This design was run with modified .lib files in place of the original ASAP7 PDK's. Gate delays, capacitances and power were changed (see the excerpt below), so these are not the results of the original ASAP7. The PDK's .lef, .gds and wire RC files are unchanged.

<file path="config.mk">
export PLATFORM = asap7
export DESIGN_NAME = accum_mc_flat
export DESIGN_NICKNAME = d
export VERILOG_FILES = /design/src/rtl/accum_pkg.sv /design/src/rtl/accum_mc_if.sv /design/src/rtl/accum_alu.sv /design/src/rtl/accum_mc.sv /design/src/flat_wrapper.sv
export SDC_FILE = /design/constraint.sdc
export NUM_CORES = 1
export LEC_CHECK = 0
export BC_NLDM_LIB_FILES = /design/modified/asap7sc7p5t_AO_RVT_FF_nldm_211120.lib /design/modified/asap7sc7p5t_INVBUF_RVT_FF_nldm_220122.lib /design/modified/asap7sc7p5t_OA_RVT_FF_nldm_211120.lib /design/modified/asap7sc7p5t_SIMPLE_RVT_FF_nldm_211120.lib /design/modified/asap7sc7p5t_SEQ_RVT_FF_nldm_220123.lib
export BUFFER_PORTS_ARGS = -buffer_cell BUFx2_ASAP7_75t_R
export CAP_MARGIN = 20
export CORE_ASPECT_RATIO = 1.4
export CORE_UTILIZATION = 60
export CORNER = BC
export CTS_CLUSTER_SIZE = 28
export DETAILED_ROUTE_END_ITERATION = 8
export PLACE_DENSITY = 0.82
export SYNTH_ARGS = -nofsm -noshare
export SYNTH_HDL_FRONTEND = slang
export SYNTH_SLANG_ARGS = --single-unit
export TNS_END_PERCENT = 10
</file>
<file path="constraint.sdc">
# times in ps, capacitances in fF
create_clock -name clk -period 1049 [get_ports clk]
set_input_delay 314.7 -clock clk [delete_from_list [all_inputs] [get_ports clk]]
set_output_delay 314.7 -clock clk [all_outputs]
set_load 3 [all_outputs]
</file>
<file path="src/rtl/accum_pkg.sv">
// rtl/accum_pkg.sv - op encoding shared by the multi-channel accumulator
package accum_pkg;

  localparam int OP_W = 2;

  typedef enum logic [OP_W-1:0] {
    OP_ADD  = 2'b00,
    OP_SUB  = 2'b01,
    OP_LOAD = 2'b10,
    OP_CLR  = 2'b11
  } op_e;

  function automatic int ch_width(input int channels);
    return (channels > 1) ? $clog2(channels) : 1;
  endfunction

endpackage

</file>
<file path="src/rtl/accum_mc_if.sv">
// rtl/accum_mc_if.sv - op request / result handshake bundle for accum_mc
interface accum_mc_if
  import accum_pkg::*;
#(
  parameter int WIDTH    = 4,
  parameter int CHANNELS = 4
);
  localparam int CH_W = ch_width(CHANNELS);

  logic             in_valid;
  logic             in_ready;
  op_e              in_op;
  logic [CH_W-1:0]  in_ch;
  logic [WIDTH-1:0] in_data;

  logic             out_valid;
  logic             out_ready;
  logic [CH_W-1:0]  out_ch;
  logic [WIDTH-1:0] out_y;
  logic             out_cbf;
  logic             out_zero;

  modport master (
    output in_valid, in_op, in_ch, in_data, out_ready,
    input  in_ready, out_valid, out_ch, out_y, out_cbf, out_zero
  );

  modport slave (
    input  in_valid, in_op, in_ch, in_data, out_ready,
    output in_ready, out_valid, out_ch, out_y, out_cbf, out_zero
  );

endinterface

</file>
<file path="src/rtl/accum_alu.sv">
// rtl/accum_alu.sv - combinational add/sub/load/clear; ACCUM_SAT_EN selects clamping
module accum_alu
  import accum_pkg::*;
#(
  parameter int WIDTH = 4
) (
  input  op_e              op,
  input  logic [WIDTH-1:0] acc,
  input  logic [WIDTH-1:0] operand,
  output logic [WIDTH-1:0] result,
  output logic             cbf
);

  logic [WIDTH:0] sum;
  logic [WIDTH:0] diff;

  // The extra top bit is the carry for ADD and the borrow for SUB.
  assign sum  = {1'b0, acc} + {1'b0, operand};
  assign diff = {1'b0, acc} - {1'b0, operand};

  always_comb begin
    result = '0;
    cbf    = 1'b0;
    unique case (op)
      OP_ADD: begin
`ifdef ACCUM_SAT_EN
        result = sum[WIDTH] ? '1 : sum[WIDTH-1:0];
`else
        result = sum[WIDTH-1:0];
`endif
        cbf = sum[WIDTH];
      end
      OP_SUB: begin
`ifdef ACCUM_SAT_EN
        result = diff[WIDTH] ? '0 : diff[WIDTH-1:0];
`else
        result = diff[WIDTH-1:0];
`endif
        cbf = diff[WIDTH];
      end
      OP_LOAD: result = operand;
      OP_CLR:  result = '0;
    endcase
  end

endmodule

</file>
<file path="src/rtl/accum_mc.sv">
// rtl/accum_mc.sv - multi-channel accumulator with registered result; ACCUM_SAT_EN enables clamping
module accum_mc
  import accum_pkg::*;
#(
  parameter int WIDTH    = 4,
  parameter int CHANNELS = 4
) (
  input logic       clk,
  input logic       reset,
  accum_mc_if.slave bus
);

  localparam int CH_W = ch_width(CHANNELS);

  logic [WIDTH-1:0] acc [CHANNELS];
  logic [WIDTH-1:0] acc_sel;
  logic [WIDTH-1:0] alu_y;
  logic             alu_cbf;
  logic             ch_ok;
  logic             accept;

  logic             out_valid_q;
  logic [CH_W-1:0]  out_ch_q;
  logic [WIDTH-1:0] out_y_q;
  logic             out_cbf_q;
  logic             out_zero_q;

  assign ch_ok         = 32'(bus.in_ch) < 32'(CHANNELS);
  assign bus.in_ready  = !out_valid_q || bus.out_ready;
  assign accept        = bus.in_valid && bus.in_ready && ch_ok;

  // Read the target channel directly from the register array, so a second op on
  // the same channel in the next cycle sees the value the first one wrote.
  always_comb begin
    acc_sel = '0;
    for (int i = 0; i < CHANNELS; i++) begin
      if (CH_W'(i) == bus.in_ch) acc_sel = acc[i];
    end
  end

  accum_alu #(.WIDTH(WIDTH)) u_alu (
    .op      (bus.in_op),
    .acc     (acc_sel),
    .operand (bus.in_data),
    .result  (alu_y),
    .cbf     (alu_cbf)
  );

  always_ff @(posedge clk) begin
    if (reset) begin
      for (int i = 0; i < CHANNELS; i++) acc[i] <= '0;
    end else if (accept) begin
      for (int i = 0; i < CHANNELS; i++) begin
        if (CH_W'(i) == bus.in_ch) acc[i] <= alu_y;
      end
    end
  end

  always_ff @(posedge clk) begin
    if (reset) begin
      out_valid_q <= 1'b0;
      out_ch_q    <= '0;
      out_y_q     <= '0;
      out_cbf_q   <= 1'b0;
      out_zero_q  <= 1'b0;
    end else if (accept) begin
      out_valid_q <= 1'b1;
      out_ch_q    <= bus.in_ch;
      out_y_q     <= alu_y;
      out_cbf_q   <= alu_cbf;
      out_zero_q  <= (alu_y == '0);
    end else if (bus.out_ready) begin
      out_valid_q <= 1'b0;
    end
  end

  assign bus.out_valid = out_valid_q;
  assign bus.out_ch    = out_ch_q;
  assign bus.out_y     = out_y_q;
  assign bus.out_cbf   = out_cbf_q;
  assign bus.out_zero  = out_zero_q;

endmodule
</file>
<file path="src/flat_wrapper.sv">
// flat-port wrapper written by rule: the top's interface ports become plain ports
module accum_mc_flat import accum_pkg::*;
#(
  parameter int WIDTH    = 4,
  parameter int CHANNELS = 4
)
  (clk, reset, bus_in_valid, bus_in_op, bus_in_ch, bus_in_data, bus_out_ready, bus_in_ready, bus_out_valid, bus_out_ch, bus_out_y, bus_out_cbf, bus_out_zero);
  accum_mc_if #(.WIDTH(WIDTH), .CHANNELS(CHANNELS)) bus_i ();
  input logic clk;
  input logic reset;
  input wire logic [$bits(bus_i.in_valid)-1:0] bus_in_valid;
  input wire logic [$bits(bus_i.in_op)-1:0] bus_in_op;
  input wire logic [$bits(bus_i.in_ch)-1:0] bus_in_ch;
  input wire logic [$bits(bus_i.in_data)-1:0] bus_in_data;
  input wire logic [$bits(bus_i.out_ready)-1:0] bus_out_ready;
  output wire logic [$bits(bus_i.in_ready)-1:0] bus_in_ready;
  output wire logic [$bits(bus_i.out_valid)-1:0] bus_out_valid;
  output wire logic [$bits(bus_i.out_ch)-1:0] bus_out_ch;
  output wire logic [$bits(bus_i.out_y)-1:0] bus_out_y;
  output wire logic [$bits(bus_i.out_cbf)-1:0] bus_out_cbf;
  output wire logic [$bits(bus_i.out_zero)-1:0] bus_out_zero;
  assign bus_i.in_valid = bus_in_valid;
  assign bus_i.in_op = bus_in_op;
  assign bus_i.in_ch = bus_in_ch;
  assign bus_i.in_data = bus_in_data;
  assign bus_i.out_ready = bus_out_ready;
  assign bus_in_ready = bus_i.in_ready;
  assign bus_out_valid = bus_i.out_valid;
  assign bus_out_ch = bus_i.out_ch;
  assign bus_out_y = bus_i.out_y;
  assign bus_out_cbf = bus_i.out_cbf;
  assign bus_out_zero = bus_i.out_zero;
  accum_mc #(.WIDTH(WIDTH), .CHANNELS(CHANNELS)) u_core (.clk(clk), .reset(reset), .bus(bus_i));
endmodule
</file>
<file path="asap7_excerpts/config.mk">
# From asap7/config.mk (excerpt)
# The design's config.mk overrides what is set with ?=.
export DONT_USE_CELLS          = *x1p*_ASAP7* *xp*_ASAP7*
export DONT_USE_CELLS          += SDF* ICG*
export MIN_ROUTING_LAYER       ?= M2
export MIN_CLK_ROUTING_LAYER   ?= M4
export MAX_ROUTING_LAYER       ?= M7
</file>
<file path="asap7_excerpts/tech.lef">
# From asap7/lef/asap7_tech_1x_201209.lef (excerpt)
LAYER M2
  TYPE ROUTING ;
  DIRECTION HORIZONTAL ;
  WIDTH 0.018 ;
  PITCH 0.045 0.036 ;
END M2
LAYER M3
  TYPE ROUTING ;
  DIRECTION VERTICAL ;
  PITCH 0.036 ;
  WIDTH 0.018 ;
END M3
LAYER M4
  TYPE ROUTING ;
  DIRECTION HORIZONTAL ;
  PITCH 0.048 ;
  WIDTH 0.024 ;
END M4
LAYER M5
  TYPE ROUTING ;
  DIRECTION VERTICAL ;
  PITCH 0.048 ;
  WIDTH 0.024 ;
END M5
LAYER M6
  TYPE ROUTING ;
  DIRECTION HORIZONTAL ;
  PITCH 0.064 ;
  WIDTH 0.032 ;
END M6
LAYER M7
  TYPE ROUTING ;
  DIRECTION VERTICAL ;
  PITCH 0.064 ;
  WIDTH 0.032 ;
  TYPE ROUTING ;
  DIRECTION VERTICAL ;
END M7
# From asap7/lef/asap7sc7p5t_28_R_1x_220121a.lef (excerpt)
SITE asap7sc7p5t
  CLASS CORE ;
  SIZE 0.054 BY 0.270 ;
END asap7sc7p5t
</file>
<file path="asap7_excerpts/setRC.tcl">
# From asap7/setRC.tcl (excerpt)
# Resistance in kohm and capacitance in fF, per um of wire. Final timing uses extracted values instead.
set_layer_rc -layer M2 -resistance 4.62311E-02 -capacitance 1.84542E-01
set_layer_rc -layer M3 -resistance 3.63251E-02 -capacitance 1.53955E-01
set_layer_rc -layer M4 -resistance 2.03083E-02 -capacitance 1.89434E-01
set_layer_rc -layer M5 -resistance 1.93005E-02 -capacitance 1.71593E-01
set_layer_rc -layer M6 -resistance 1.18619E-02 -capacitance 1.76146E-01
set_layer_rc -layer M7 -resistance 1.25311E-02 -capacitance 1.47030E-01
set_wire_rc -signal -resistance 3.23151E-02 -capacitance 1.73323E-01
set_wire_rc -clock -resistance 5.13971E-02 -capacitance 1.44549E-01
</file>
<file path="asap7_excerpts/modified/cells.lib">
/* Modified .lib (not the original ASAP7 values) */
/* Excerpt of the modified library that the flow read. Cells: for some kinds of gate, the type with
   the most instances after synthesis of the first run. Some cells of the worst setup path after
   layout of the first run are included. Some of that path's arcs have their delay table, with only
   the index points near the path's slews and loads. Where several tables fit an arc's edges, the
   slowest sets its delay; tables that set no delay on this path are left out. The other tables are
   samples, cut to their first index points. All files have the units and conditions of the first.
   Everything else is left out. */
/* /design/modified/asap7sc7p5t_AO_RVT_FF_nldm_211120.lib (modified) */
library (asap7sc7p5t_AO_RVT_FF_nldm_211120) {
  delay_model : table_lookup;
  capacitive_load_unit (1,ff);
  leakage_power_unit : "1pW";
  time_unit : "1ps";
  voltage_unit : "1V";
  nom_voltage : 0.77;
  lu_table_template (delay_template_7x7_x1) {
    variable_1 : input_net_transition;
    variable_2 : total_output_net_capacitance;
  }
  power_lut_template (power_template_7x7_x1) {
    variable_1 : input_transition_time;
    variable_2 : total_output_net_capacitance;
  }
  cell (AO21x1_ASAP7_75t_R) {
    area : 0.08748;
    leakage_power () {
      value : 74.6337;
    }
    pin (Y) {
      direction : output;
      function : "(A1 * A2) + (B)";
      max_capacitance : 46.08;
      internal_power () {
        related_pin : "B";
        when : "(!A1 * !A2)";
        rise_power (power_template_7x7_x1) {
          index_1 ("5, 10, 20");
          index_2 ("0.72, 1.44, 2.88");
          values ( \
            "0.117089, 0.122598, 0.127375", \
            "0.111467, 0.116, 0.120944", \
            "0.108175, 0.112284, 0.117506" \
          );
        }
      }
    }
    pin (A1) {
      direction : input;
      capacitance : 0.73781;
    }
    pin (A2) {
      direction : input;
      capacitance : 0.754666;
    }
    pin (B) {
      direction : input;
      capacitance : 0.755011;
    }
  }
  cell (AO31x2_ASAP7_75t_R) {
    area : 0.23328;
    pin (Y) {
      direction : output;
      function : "(A1 * A2 * A3) + (B)";
      max_capacitance : 92.16;
      timing () {
        related_pin : "A3";
        timing_sense : positive_unate;
        timing_type : combinational;
        cell_rise (delay_template_7x7_x1) {
          index_1 ("10, 20, 40, 80");
          index_2 ("1.44, 2.88");
          values ( \
            "27.7437, 32.0012", \
            "29.7489, 34.0254", \
            "32.7532, 37.1021", \
            "37.3517, 41.7968" \
          );
        }
      }
    }
    pin (A1) {
      direction : input;
      capacitance : 1.47157;
    }
    pin (A2) {
      direction : input;
      capacitance : 1.37763;
    }
    pin (A3) {
      direction : input;
      capacitance : 1.36564;
    }
    pin (B) {
      direction : input;
      capacitance : 1.18521;
    }
  }
}
/* /design/modified/asap7sc7p5t_INVBUF_RVT_FF_nldm_220122.lib (modified) */
library (asap7sc7p5t_INVBUF_RVT_FF_nldm_211120) {
  lu_table_template (delay_template_7x7_x1) {
    variable_1 : input_net_transition;
    variable_2 : total_output_net_capacitance;
  }
  cell (BUFx2_ASAP7_75t_R) {
    area : 0.0729;
    leakage_power () {
      value : 81.7599;
    }
    pin (Y) {
      direction : output;
      function : "A";
      max_capacitance : 92.16;
      timing () {
        related_pin : "A";
        timing_sense : positive_unate;
        timing_type : combinational;
        cell_fall (delay_template_7x7_x1) {
          index_1 ("5, 10, 20");
          index_2 ("11.52, 23.04");
          values ( \
            "34.5355, 52.1664", \
            "36.6423, 54.2927", \
            "40.6965, 58.3372" \
          );
        }
      }
    }
    pin (A) {
      direction : input;
      capacitance : 0.623205;
    }
  }
  cell (INVx1_ASAP7_75t_R) {
    area : 0.04374;
    leakage_power () {
      value : 32.6162;
    }
    pin (Y) {
      direction : output;
      function : "!A";
      max_capacitance : 46.08;
      timing () {
        related_pin : "A";
        timing_sense : negative_unate;
        timing_type : combinational;
        cell_rise (delay_template_7x7_x1) {
          index_1 ("10, 20, 40");
          index_2 ("1.44, 2.88");
          values ( \
            "8.50924, 12.2106", \
            "11.208, 15.5921", \
            "14.9246, 20.7975" \
          );
        }
      }
    }
    pin (A) {
      direction : input;
      capacitance : 0.916179;
    }
  }
}
/* /design/modified/asap7sc7p5t_OA_RVT_FF_nldm_211120.lib (modified) */
library (asap7sc7p5t_OA_RVT_FF_nldm_211120) {
  lu_table_template (delay_template_7x7_x1) {
    variable_1 : input_net_transition;
    variable_2 : total_output_net_capacitance;
  }
  power_lut_template (power_template_7x7_x1) {
    variable_1 : input_transition_time;
    variable_2 : total_output_net_capacitance;
  }
  cell (OA211x2_ASAP7_75t_R) {
    area : 0.11664;
    leakage_power () {
      value : 73.6129;
    }
    pin (Y) {
      direction : output;
      function : "(A1 * B * C) + (A2 * B * C)";
      max_capacitance : 92.16;
      internal_power () {
        related_pin : "C";
        when : "(!A1 * A2 * B)";
        rise_power (power_template_7x7_x1) {
          index_1 ("5, 10, 20");
          index_2 ("1.44, 2.88, 5.76");
          values ( \
            "0.157216, 0.161326, 0.167652", \
            "0.155758, 0.159729, 0.166109", \
            "0.153949, 0.157303, 0.15926" \
          );
        }
      }
    }
    pin (A1) {
      direction : input;
      capacitance : 0.519519;
    }
    pin (A2) {
      direction : input;
      capacitance : 0.547602;
    }
    pin (B) {
      direction : input;
      capacitance : 0.419536;
    }
    pin (C) {
      direction : input;
      capacitance : 0.429371;
    }
  }
  cell (OAI21x1_ASAP7_75t_R) {
    area : 0.11664;
    pin (Y) {
      direction : output;
      function : "(!A1 * !A2) + (!B)";
      max_capacitance : 46.08;
      timing () {
        related_pin : "A2";
        timing_sense : negative_unate;
        timing_type : combinational;
        cell_rise (delay_template_7x7_x1) {
          index_1 ("20, 40");
          index_2 ("2.88, 5.76");
          values ( \
            "16.8088, 24.1873", \
            "20.5735, 28.794" \
          );
        }
      }
    }
    pin (A1) {
      direction : input;
      capacitance : 1.18964;
    }
    pin (A2) {
      direction : input;
      capacitance : 1.03576;
    }
    pin (B) {
      direction : input;
      capacitance : 1.32373;
    }
  }
}
/* /design/modified/asap7sc7p5t_SIMPLE_RVT_FF_nldm_211120.lib (modified) */
library (asap7sc7p5t_SIMPLE_RVT_FF_nldm_250407) {
  lu_table_template (delay_template_7x7) {
    variable_1 : input_net_transition;
    variable_2 : total_output_net_capacitance;
  }
  cell (AND2x2_ASAP7_75t_R) {
    area : 0.08748;
    cell_leakage_power : 79.5089;
    leakage_power () {
      value : 79.5089;
    }
    pin (Y) {
      direction : output;
      function : "(A * B)";
      max_capacitance : 92.16;
      timing () {
        related_pin : "B";
        timing_sense : positive_unate;
        timing_type : combinational;
        cell_rise (delay_template_7x7) {
          index_1 ("20, 40");
          index_2 ("1.44, 2.88, 5.76");
          values ( \
            "28.5712, 32.395, 39.0536", \
            "33.966, 37.867, 44.603" \
          );
        }
      }
    }
    pin (A) {
      direction : input;
      capacitance : 0.627735;
    }
    pin (B) {
      direction : input;
      capacitance : 0.640482;
    }
  }
  cell (FAx1_ASAP7_75t_R) {
    area : 0.20412;
    cell_leakage_power : 116.344;
    leakage_power () {
      value : 116.344;
    }
    pin (CON) {
      direction : output;
      function : "(!A * !B) + (!A * !CI) + (!B * !CI)";
      max_capacitance : 46.08;
      timing () {
        related_pin : "CI";
        timing_sense : negative_unate;
        timing_type : combinational;
        when : "(A * !B)";
        cell_fall (delay_template_7x7) {
          index_1 ("5, 10, 20");
          index_2 ("0.72, 1.44");
          values ( \
            "19.1212, 24.4112", \
            "21.6432, 26.9743", \
            "26.7006, 32.2003" \
          );
        }
      }
    }
    pin (SN) {
      direction : output;
      function : "(A * B * !CI) + (A * !B * CI) + (!A * B * CI) + (!A * !B * !CI)";
      max_capacitance : 46.08;
    }
    pin (A) {
      direction : input;
      capacitance : 1.96155;
    }
    pin (B) {
      direction : input;
      capacitance : 2.1523;
    }
    pin (CI) {
      direction : input;
      capacitance : 1.58524;
    }
  }
  cell (NAND2x1_ASAP7_75t_R) {
    area : 0.08748;
    cell_leakage_power : 40.8928;
    leakage_power () {
      value : 40.8928;
    }
    pin (Y) {
      direction : output;
      function : "(!A) + (!B)";
      max_capacitance : 46.08;
      timing () {
        related_pin : "A";
        timing_sense : negative_unate;
        timing_type : combinational;
        cell_rise (delay_template_7x7) {
          index_1 ("5, 10");
          index_2 ("0.72, 1.44, 2.88");
          values ( \
            "9.61613, 12.0989, 16.9251", \
            "11.6485, 14.1462, 19.0052" \
          );
        }
      }
    }
    pin (A) {
      direction : input;
      capacitance : 1.02503;
    }
    pin (B) {
      direction : input;
      capacitance : 1.02652;
    }
  }
  cell (NOR2x1_ASAP7_75t_R) {
    area : 0.08748;
    cell_leakage_power : 24.3126;
    leakage_power () {
      value : 24.3126;
    }
    pin (Y) {
      direction : output;
      function : "(!A * !B)";
      max_capacitance : 46.08;
      timing () {
        related_pin : "A";
        timing_sense : negative_unate;
        timing_type : combinational;
        cell_fall (delay_template_7x7) {
          index_1 ("20, 40, 80");
          index_2 ("0.72, 1.44, 2.88");
          values ( \
            "17.8757, 21.6676, 28.0273", \
            "23.0103, 28.0004, 36.2654", \
            "29.9828, 36.3935, 47.3055" \
          );
        }
      }
    }
    pin (A) {
      direction : input;
      capacitance : 1.06765;
    }
    pin (B) {
      direction : input;
      capacitance : 1.08211;
    }
  }
  cell (OR3x1_ASAP7_75t_R) {
    area : 0.08748;
    cell_leakage_power : 34.9472;
    leakage_power () {
      value : 34.9472;
    }
    pin (Y) {
      direction : output;
      function : "(A) + (B) + (C)";
      max_capacitance : 46.08;
      timing () {
        related_pin : "C";
        timing_sense : positive_unate;
        timing_type : combinational;
        cell_fall (delay_template_7x7) {
          index_1 ("40, 80");
          index_2 ("0.72, 1.44");
          values ( \
            "44.5465, 49.2696", \
            "51.6752, 56.5914" \
          );
        }
      }
    }
    pin (A) {
      direction : input;
      capacitance : 0.797508;
    }
    pin (B) {
      direction : input;
      capacitance : 0.748088;
    }
    pin (C) {
      direction : input;
      capacitance : 0.788447;
    }
  }
}
/* /design/modified/asap7sc7p5t_SEQ_RVT_FF_nldm_220123.lib (modified) */
library (asap7sc7p5t_SEQ_RVT_FF_nldm_220123) {
  lu_table_template (delay_template_7x7) {
    variable_1 : input_net_transition;
    variable_2 : total_output_net_capacitance;
  }
  power_lut_template (passive_power_template_7x1) {
    variable_1 : input_transition_time;
  }
  cell (DFFHQNx1_ASAP7_75t_R) {
    area : 0.2916;
    leakage_power () {
      value : 108.503;
    }
    pin (QN) {
      direction : output;
      function : "IQN";
      max_capacitance : 46.08;
      timing () {
        related_pin : "CLK";
        timing_sense : non_unate;
        timing_type : rising_edge;
        cell_rise (delay_template_7x7) {
          index_1 ("5, 10, 20");
          index_2 ("0.72, 1.44");
          values ( \
            "36.1177, 39.6822", \
            "37.8007, 41.3227", \
            "40.5441, 44.1108" \
          );
        }
      }
    }
    pin (CLK) {
      direction : input;
      capacitance : 0.730814;
      internal_power () {
        when : "(!D * !QN)";
        fall_power (passive_power_template_7x1) {
          index_1 ("5, 10");
          values ( \
            "0.70804, 0.702325" \
          );
        }
      }
    }
    pin (D) {
      direction : input;
      capacitance : 0.86989;
    }
    ff (IQN,IQNN) {
      clocked_on : "CLK";
      next_state : "!D";
    }
  }
}
</file>
Results with the modified .lib:
# Word level (Yosys, flattened, before mapping)
# Memory sizes are Yosys's and may differ from the RTL's.
# Index checks and enable logic that the tools add are counted.
dict set report op_classes {
  addsub 2
  n_eq_ne 6
  n_reduce_logical 7
  n_mux 30
  n_bitwise 4
}
# cell count
set op_table {}
lappend op_table {{$mux W4} 8}
lappend op_table {{$mux W1} 20}
lappend op_table {{$pmux W4 S4} 1}
lappend op_table {{$add A4 B4 Y5} 1}
lappend op_table {{$sub A4 B4 Y5} 1}
lappend op_table {{$eq A2 B2 Y1 const A} 2}
lappend op_table {{$eq A2 B2 Y1 const B} 2}
lappend op_table {{$logic_not A2 Y1} 2}
lappend op_table {{$logic_not A4 Y1} 1}
lappend op_table {{$or A1 B1 Y1} 4}
lappend op_table {{$eq A1 B2 Y1 const A} 1}
lappend op_table {{$eq A2 B1 Y1 const B} 1}
lappend op_table {{$pmux W1 S2} 1}
lappend op_table {{$reduce_bool A2 Y1} 1}
lappend op_table {{$logic_and A1 B1 Y1} 1}
lappend op_table {{$logic_not A1 Y1} 1}
lappend op_table {{$logic_or A1 B1 Y1} 1}
dict set report totals {
  wordCells 55
  ff_bits 9
  output_inout_bits 10
  in_bits 12
  ramBits 16
  n_memories 1
}
# name depth width rd rd_clocked_by_memory_dff wr line_no
set mem_list {}
lappend mem_list {u_core.acc 4 4 4 0 4 accum_mc.sv:15} ;# logic [WIDTH-1:0] acc [CHANNELS];

# Longest topological paths before layout
# Gate-level depths: netlist of the first run.
dict set report depth {
  word_depth 8
  ltp_mapped 15
  depth_no_buf 14
}

# By module
# Synthesis of the first run repeated with hierarchy kept, for this count alone.
dict set report hier_totals {
  cells_unflattened 184
  area_unflattened_um2 22.614
}
# mod instances area_per_inst_um2 cells_each seq_area_each_um2
set by_module_without_submodules {}
lappend by_module_without_submodules {accum_mc 1 17.875 140 7.290}
lappend by_module_without_submodules {accum_alu 1 4.738 44 0.000}

# Least setup slack after synthesis of the first run
# Ideal clock, no wire load.
dict set report synth_timing {
  path_kind {in2reg}
  start {input port bus_in_ch[0]}
  end {register u_core.out_zero_q, in the netlist u_core.bus.out_zero}
  required_time_ps 1034.0
  t_arrival_ps 756.2
  n_path_buf 1
  setup_ps 15.0
  stages 15
  slack_ps 277.8
  cell_sequence {BUFx6f -> INVx6 -> OA211x2 -> NOR2x1 -> INVx1 -> MAJx2 -> FAx1 -> INVx1 -> FAx1 -> NOR2x1 -> AO21x1 -> AO22x1 -> OR3x1 -> NOR2x1 -> AO31x2}
}
dict set report synth_between {
  elab_chain_cells 8
  elab_cells_between_ends 12
  cone_classes {add/sub: 2; eq/ne: 3; mux: 5; reduce/logical: 2}
}
# item line_no
set synth_rtl {}
lappend synth_rtl {{from (decl)} flat_wrapper.sv:13} ;# input wire logic [$bits(bus_i.in_ch)-1:0] bus_in_ch;
lappend synth_rtl {{$logic_not A2 Y1} accum_mc.sv:37} ;# if (CH_W'(i) == bus.in_ch) acc_sel = acc[i];
lappend synth_rtl {{$mux W4 (3 in series)} accum_mc.sv:37}
lappend synth_rtl {{$mux W4 (*)} accum_mc.sv:37}
lappend synth_rtl {{$sub A4 B4 Y5 / $add A4 B4 Y5 (equally long branches)} {accum_alu.sv:19, accum_alu.sv:18}}
lappend synth_rtl {{$pmux W4 S4 (*)} accum_alu.sv:24} ;# unique case (op)
lappend synth_rtl {{$logic_not A4 Y1 (*)} accum_mc.sv:71} ;# out_zero_q <= (alu_y == '0);
lappend synth_rtl {{to (signal assigned)} accum_mc.sv:71}
lappend synth_rtl {{to (decl)} accum_mc.sv:26} ;# logic out_zero_q;
# Every way passes the cells marked *; elsewhere a longest branch is shown, timed or not.
# A chain may end at the register's enable or synchronous reset.

# Final worst setup path of the first run
dict set report layout_timing {
  start {input port bus_in_ch[1]}
  end {register u_core.out_zero_q, in the netlist u_core.bus.out_zero}
}
# The elaborated chain is that of the path after synthesis.

# Cells and area after synthesis of the first run, for the excerpt's cell types
# cell_type count area_um2
set synth_cells_by_type {}
lappend synth_cells_by_type {INVx1 30 1.312}
lappend synth_cells_by_type {DFFHQNx1 25 7.290}
lappend synth_cells_by_type {OA211x2 19 2.216}
lappend synth_cells_by_type {AO21x1 18 1.575}
lappend synth_cells_by_type {NAND2x1 17 1.487}
lappend synth_cells_by_type {OR3x1 12 1.050}
lappend synth_cells_by_type {AND2x2 7 0.612}
lappend synth_cells_by_type {NOR2x1 6 0.525}
lappend synth_cells_by_type {BUFx2 6 0.437}
lappend synth_cells_by_type {OAI21x1 5 0.583}
lappend synth_cells_by_type {FAx1 4 0.816}
lappend synth_cells_by_type {AO31x2 1 0.233}
lappend synth_cells_by_type {{types not in the excerpt (14)} 36 4.491}
lappend synth_cells_by_type {{all cells} 186 22.628}

# Cell delays on the worst setup path of the routed design of the first run
# Extracted parasitics: loads include the wires, and delays are computed at the effective capacitance, not at the whole load.
dict set report layout_launch {
  path_kind {in2reg}
  port_arrival_ps 314.7
}
# cell_type arc edges wire_delay_in_ps input_transition_ps fanout load_fF cell_delay_ps out_arrival_ps
set layout_arcs {}
lappend layout_arcs {BUFx2 {A to Y} {fall to fall} 0.0 0.1 16 17.91 40.2 354.9}
lappend layout_arcs {AND2x2 {A to Y} {fall to fall} 3.9 67.8 1 1.00 45.1 404.0}
lappend layout_arcs {AO21x1 {B to Y} {fall to fall} 0.1 12.6 3 2.57 36.3 440.3}
lappend layout_arcs {OAI21x1 {A2 to Y} {fall to rise} 0.2 27.6 4 3.46 19.7 460.3}
lappend layout_arcs {AND2x2 {B to Y} {rise to rise} 0.2 33.7 1 1.11 31.4 491.8}
lappend layout_arcs {MAJx2 {C to Y} {rise to rise} 0.1 12.2 1 1.63 33.1 524.9}
lappend layout_arcs {FAx1 {CI to CON} {rise to fall} 0.1 17.3 1 0.99 27.4 552.4}
lappend layout_arcs {INVx1 {A to Y} {fall to rise} 0.1 37.5 1 1.80 15.8 568.3}
lappend layout_arcs {FAx1 {CI to CON} {rise to fall} 0.2 19.7 1 0.99 28.7 597.1}
lappend layout_arcs {FAx1 {CON to SN} {fall to rise} 0.0 39.0 1 1.08 32.4 629.5}
lappend layout_arcs {NOR2x1 {A to Y} {rise to fall} 0.1 55.6 1 0.88 26.9 656.5}
lappend layout_arcs {AO21x1 {B to Y} {fall to fall} 0.1 29.2 1 0.64 32.4 689.0}
lappend layout_arcs {AO22x1 {B1 to Y} {fall to fall} 0.1 12.9 6 4.90 52.3 741.4}
lappend layout_arcs {OR3x1 {C to Y} {fall to fall} 0.6 49.5 1 1.15 49.1 791.1}
lappend layout_arcs {NOR2x1 {B to Y} {fall to rise} 0.1 20.9 1 1.49 20.2 811.4}
lappend layout_arcs {AO31x2 {A3 to Y} {rise to rise} 0.2 29.7 1 0.93 29.7 841.3}
dict set report layout_capture {
  t_arrival_ps 841.3
  required_time_ps 1089.8
  slack_ps 248.5
}

Results with the modified .lib:
==> metrics.yaml, run 1 <==
status: "complete, no violations"
hpwl_um: 308.1
top_usage_layer: "M3"
rows: 26
arrival_ps: 841
tns_ps: 0
drt-pass1-iter-count: 3
cts_hold_buf: 0
ios: 22
netlist_instances: 186
m3_usage: 0.1646
critPathMaxFanout: 16
seqCellArea_um2: 7.290
io_buffer_count: 21
hold-worst-slack_ps: 56.82
maxSlewViolCount: 0
grtUsagem4: 0.01722
gr-usage-all-layers: 0.07358
cts_resized: 0
cts_max_level: 1
synth_async_sr_flop_share: 0
grt_pass1_vias: 1545
cts_sinks: 25
critPathCaptureType: "flip-flop"
fmax_ghz: 1.249
skew_ps: 4.980
core_area_um2: 36.01
num_vias: 1566
die_h_um: 9.266
period_needed_ps: 800.5
crit_type: "input port to flip-flop"
route.detailed.wl_per_inst_um: 1.506
area_delta_synth_final_pct: 9.924
tritoncts: "built"
syn-cell-area_um2: 22.63
synth_fp_nets: 202
yosysTopAreaCell: "DFFHQNx1"
max_slew_margin: 0.4709
setup_violations: 0
gp_congestion: 0.5389
irDropWorstVdd_mv: 1.266
via_per_inst: 6.190
drt-initial-drc-count: 44
yosysWarnings: 1
synth_most_common_cell: "INVx1"
final_nets: 218
worstHoldPathType: "flip-flop to flip-flop"
clockBufferDepth: 2
synth_area_leaders: "DFFHQNx1 32%, OA211x2 9.8%, AO21x1 7.0%"
fin_crit_sh: 0.7631
drv_cap: 0
crit_required_ps: 1090
cts_root_buf: "BUFx2"
dieArea_um2: 66.62
syn-mean-instance-area_um2: 0.1217
drive_gt1_frac: 0.3134
yosys.cell_types.count: 26
total_leakage_power_nw: 10.80
start_kind: "input port"
grt_max_degree: 17
worst_pin_slew_ps: 169.3
grt_pass1_wl_um: 639
finalHoldViolations: 0
yosys-top-cells-count: "30 x INVx1, 25 x DFFHQNx1, 19 x OA211x2"
use_m2: 0.1474
crit_chain: "BUFx2 -> AND2x2 -> AO21x1 -> OAI21x1 -> AND2x2 -> MAJx2 -> FAx1 -> INVx1 -> FAx1 -> NOR2x1 -> AO21x1 -> AO22x1 -> OR3x1 -> NOR2x1 -> AO31x2"
ys_seq_area_frac: 0.3222
totalWireLength_um: 381
drc: 0
post-synth-top-area-fraction: 0.3222
fillers: 202
cp_slowest_stage_delay_ps: 61
fin_cells: 253
grt_overflow: 0
rsz0062_at_grt: "false"
crit_slowest_cell: "FAx1"
drtAntennaViolNets: 0
clk_latency_ps: 54
postCtsSetupRepairBufs: 0
dp.cells: 249
multi_input_area_um2: 12.68
die_x_um: 7.190
start_util: 0.6283
antenna_cells: 0
ys_seq_elements: 25
path_clk_slew_ps: 49
numCtsBuffers: 3
p_per_area_nw_per_um2: 3262
synth-main-ff-cell: "DFFHQNx1"
-- power breakdown --
group	total, mW	switching (mW)	internal (mW)
registers	0.0393	0.00147	0.0378
clock network	0.0178	0.0138	0.00403
logic	0.0240	0.0157	0.00831
-- logic make-up (layout without fill, tap and decap cells) --
group | count (synthesis) | after routing | share of synthesized area
AND/OR/NAND/NOR | 50 | 50 | 0.1946
buffers and inverters | 42 | 57 | 0.1173
adder cells (fa/ha/maj) | 7 | 7 | 0.05348
flip-flops | 25 | 25 | 0.3222
AO/OA/AOI/OAI | 62 | 62 | 0.3125
-- sequential cells by signal, indices dropped and copies added (netlist names) --
signal and cells:
u_core.acc 16, u_core.bus.out_y 4, u_core.bus.out_ch 2, u_core.bus.out_zero 1
u_core.bus.out_valid 1, u_core.bus.out_cbf 1
-- metrics by stage --
stage | area, um^2 | power, mW | setup slack, ps | util
global placement | 24.57 | 0.06397 | 201.0 | 0.6822
finish | 24.87 | 0.08114 | 248.5 | 0.6907
floorplan | 22.63 | 0.06107 | 277.8 | -
CTS | 24.87 | 0.08132 | 250.2 | 0.6907
global route | 24.87 | 0.08335 | 238.4 | 0.6907
detailed placement | 24.57 | 0.06430 | 196.2 | 0.6822
-- cell usage in the layout (no fill, tap or decap) --
| cell type | n |
|---|---|
| INVx1 | 30 |
| DFFHQNx1 | 25 |
| BUFx2 | 24 |
| OA211x2 | 19 |
| AO21x1 | 18 |
| NAND2x1 | 17 |
| AOI21x1 | 12 |
| OR3x1 | 12 |
| AND2x2 | 7 |
| NOR2x1 | 6 |
| OAI21x1 | 5 |
| AND3x1 | 4 |
| FAx1 | 4 |
| OR2x2 | 3 |
| MAJx2 | 3 |
| INVx6 | 2 |
| AOI211x1 | 2 |
| OA21x2 | 2 |
| AO211x2 | 1 |
| AND5x1 | 1 |
| AO221x1 | 1 |
| AO22x1 | 1 |
| AO31x2 | 1 |
| BUFx3 | 1 |
-- path summary, 6_finish.rpt --
kind | start | end | slack (ps) | cells past startpoint
worst max-delay path | bus_in_ch[1] | u_core.bus.out_zero | 249 | 15
worst min-delay path | u_core.bus.out_ch[1] | u_core.bus.out_ch[1] | 57 | 2
worst max register to register | u_core.acc[0][12] | u_core.bus.out_zero | 519 | 14
worst min register to register | u_core.bus.out_ch[1] | u_core.bus.out_ch[1] | 57 | 2
-- worst max-delay path, delay by kind of cell --
family / cells / cell delay, ps
buffers and inverters: 2 / 56
adders and majority gates: 3 / 122
and+or+nand+nor: 5 / 173
AOI/OAI and AO/OA: 5 / 170
-- cell type report --
type,count,area share
repair buffers,21,0.06155
multi-input cells,119,0.5100
flip-flops and latches,25,0.2931
clock buffers,4,0.01231
inverters,32,0.06213
well taps,52,0.06096
-- routing by layer --
metal	wire, um	up-vias
M7	0	-
M6	0	0
M5	11	0
M4	27	11
M3	204	76
M2	138	832
M1	-	647
Note: power is estimated with default switching activity, not from simulation.
==> run 2, diff against run 1 <==
--- a/config.mk
+++ b/config.mk
@@ -5,15 +5,16 @@
 export SDC_FILE = /design/constraint.sdc
 export NUM_CORES = 1
 export LEC_CHECK = 0
+export ABC_AREA = 1
 export BC_NLDM_LIB_FILES = /design/modified/asap7sc7p5t_AO_RVT_FF_nldm_211120.lib /design/modified/asap7sc7p5t_INVBUF_RVT_FF_nldm_220122.lib /design/modified/asap7sc7p5t_OA_RVT_FF_nldm_211120.lib /design/modified/asap7sc7p5t_SIMPLE_RVT_FF_nldm_211120.lib /design/modified/asap7sc7p5t_SEQ_RVT_FF_nldm_220123.lib
 export BUFFER_PORTS_ARGS = -buffer_cell BUFx2_ASAP7_75t_R
 export CAP_MARGIN = 20
 export CORE_ASPECT_RATIO = 1.4
-export CORE_UTILIZATION = 60
+export CORE_UTILIZATION = 58
 export CORNER = BC
 export CTS_CLUSTER_SIZE = 28
 export DETAILED_ROUTE_END_ITERATION = 8
-export PLACE_DENSITY = 0.82
+export PLACE_DENSITY = 0.79
 export SYNTH_ARGS = -nofsm -noshare
 export SYNTH_HDL_FRONTEND = slang
 export SYNTH_SLANG_ARGS = --single-unit
==> constraint.sdc (replaced) <==
# times in ps, capacitances in fF
create_clock -name clk -period 795 [get_ports clk]
set_input_delay 238.5 -clock clk [delete_from_list [all_inputs] [get_ports clk]]
set_output_delay 238.5 -clock clk [all_outputs]
set_load 3 [all_outputs]
Results with the modified .lib:
==> metrics.yaml, run 2 <==
cts_sinks: 25
yosysTopAreaCell: "DFFHQNx1"
hold_start: "u_core.acc[0][15]"
postCtsSetupRepairBufs: 0
combPwrFrac: 0.298
crit_type: "input port to flip-flop"
route.detailed.wl_per_inst_um: 1.451
path_clk_slew_ps: 50
drt-initial-drc-count: 40
wl_m2_um: 124
rsz0062_at_grt: "false"
die_h_um: 9.456
clk_latency_ps: 55
start_util: 0.5971
hold_path_end: "u_core.acc[0][15]"
period_needed_ps: 604.4
drtAntennaViolNets: 0
rrSetupSlack_ps: 386
grt_max_degree: 17
yosys-top-cells-count: "52 x INVx1, 25 x DFFHQNx1, 18 x AO21x1, 18 x OAI22x1"
clockBufferDepth: 2
drive_gt1_frac: 0.2523
whs_path_depth: 1
yosys.cell_types.count: 26
num_vias: 1486
fmax_ghz: 1.655
skew_ps: 5.853
totalWireLength_um: 389
critPathMaxFanout: 8
highest_layer: "M5"
fillers: 212
tritoncts: "built"
ios: 22
switchingPower_mw: 0.04238
p_total_mw: 0.1065
grt_pass1_vias: 1523
mostFrequentLayoutCells: "52 x INVx1, 25 x DFFHQNx1, 24 x BUFx2"
worst_pin_slew_ps: 71.58
drc: 0
max_slew_margin: 0.7763
cts_max_level: 1
grt_pass1_wl_um: 646
cts_resized: 0
cts_root_buf: "BUFx2"
swShare: 0.3980
dieArea_um2: 69.27
syn-cell-area_um2: 23.04
largest_reg_flops: 16
gr-usage-all-layers: 0.07450
seqCellArea_um2: 7.290
fin_cells: 268
total_leakage_power_nw: 10.66
finalHoldViolations: 0
io_buffer_count: 21
p_per_area_nw_per_um2: 4115
grt_overflow: 0
dr_wl_m4_um: 30
gp_congestion: 0.4862
yosysWarnings: 1
final_nets: 231
antenna_cells: 0
post-synth-top-area-fraction: 0.3165
core_area_um2: 38.58
layout_commonest_cell: "INVx1"
fin_crit_sh: 0.7602
irDropWorstVdd_mv: 1.784
synth-main-ff-cell: "DFFHQNx1"
drv_cap: 0
syn-mean-instance-area_um2: 0.1194
synth_async_sr_flop_share: 0
setup_violations: 0
hpwl_um: 334.4
p_int_mw: 0.06410
maxSlewViolCount: 0
via_per_inst: 5.545
synth_fp_nets: 209
ys_seq_area_frac: 0.3165
dp.cells: 264
critPathCaptureType: "flip-flop"
synth_most_common_cell: "INVx1"
p_clk_frac: 0.223
regMostFlops: "u_core.acc"
dpl_cell_area_um2: 25.57
drt-pass1-iter-count: 4
multi_input_area_um2: 12.01
setup_ws_ps: 190.6
rr_worst_depth: 18
final_core_utilization: 0.6708
ys_seq_elements: 25
tns_ps: 0
crit_required_ps: 839
r2r_start: "u_core.acc[0][9]"
status: "complete, no violations"
synth_area_leaders: "DFFHQNx1 32%, OAI22x1 11%, INVx1 9.9%"
place_ws_ps: 133.8
m3WireLength_um: 223
cts_hold_buf: 0
rows: 27
netlist_instances: 193
die_x_um: 7.326
area_delta_synth_final_pct: 12.34
hold-worst-slack_ps: 40.62
r2r-end: "u_core.bus.out_zero"
worstHoldPathType: "flip-flop to flip-flop"
numCtsBuffers: 3
start_kind: "input port"
arrival_ps: 648
power_frac_seq: 0.480
stdcell_area_um2: 25.88
==> run 2: cell type report <==
| type | instances | area share |
|---|---|---|
| inverters | 65 | 0.1223 |
| flip-flops and latches | 25 | 0.2817 |
| well taps | 54 | 0.06085 |
| multi-input cells | 99 | 0.4642 |
| clock buffers | 4 | 0.01183 |
| repair buffers | 21 | 0.05915 |
==> run 2: critical path, stage by stage <==
cell and delay [ps]:
BUFx2 33, INVx3 18, NAND2x1 15, OAI22x1 19
INVx2 12, NAND2x2 17, INVx1 16, OAI22x1 13
AO21x1 26, OAI21x1 13, FAx1 62, INVx1 15
OAI22x1 11, AO21x1 34, INVx1 24, NAND2x1 19
NOR2x2 18, NAND2x2 9, OAI21x1 10, NAND2x1 13
INVx2 6
==> run 2: cell families after synthesis <==
| kind of cell | synth area share |
|---|---|
| DFF | 0.3165 |
| buffers and inverters | 0.1620 |
| AOI/OAI and AO/OA | 0.3013 |
| and+or+nand+nor | 0.1563 |
| adders and majority gates | 0.03544 |
| xor gates and xnor gates | 0.02848 |
==> run 2: per-layer routing <==
metal  GRT usage  vias up
M1             -      637
M6             0        0
M3        0.1757       68
M7             0        -
M2        0.1371      771
M4       0.01562       10
M5       0.02598        0
==> run 2: worst max path at each step <==
| stage | start | endpoint | depth (start not counted) |
|---|---|---|---|
| 6_report | bus_in_ch[0] | u_core.bus.out_zero | 21 |
| 5_1_grt | bus_in_ch[0] | u_core.bus.out_zero | 21 |
| 4_1_cts | bus_in_ch[0] | u_core.bus.out_zero | 21 |
| 3_5_place_dp | bus_in_ch[0] | u_core.bus.out_zero | 21 |
| 3_3_place_gp | bus_in_ch[0] | u_core.bus.out_zero | 21 |
| 2_1_floorplan | bus_in_ch[0] | u_core.bus.out_zero | 21 |
==> run 2: power groups by stage <==
stage | Clock, mW | Combinational (mW) | Sequential [mW]
after floorplan | 0 | 0.0267 | 0.0523
after global placement | 0 | 0.0313 | 0.0525
after detailed placement | 0 | 0.0317 | 0.0525
after CTS | 0.0239 | 0.0318 | 0.0511
after global routing | 0.0252 | 0.0332 | 0.0513
final | 0.0237 | 0.0317 | 0.0511
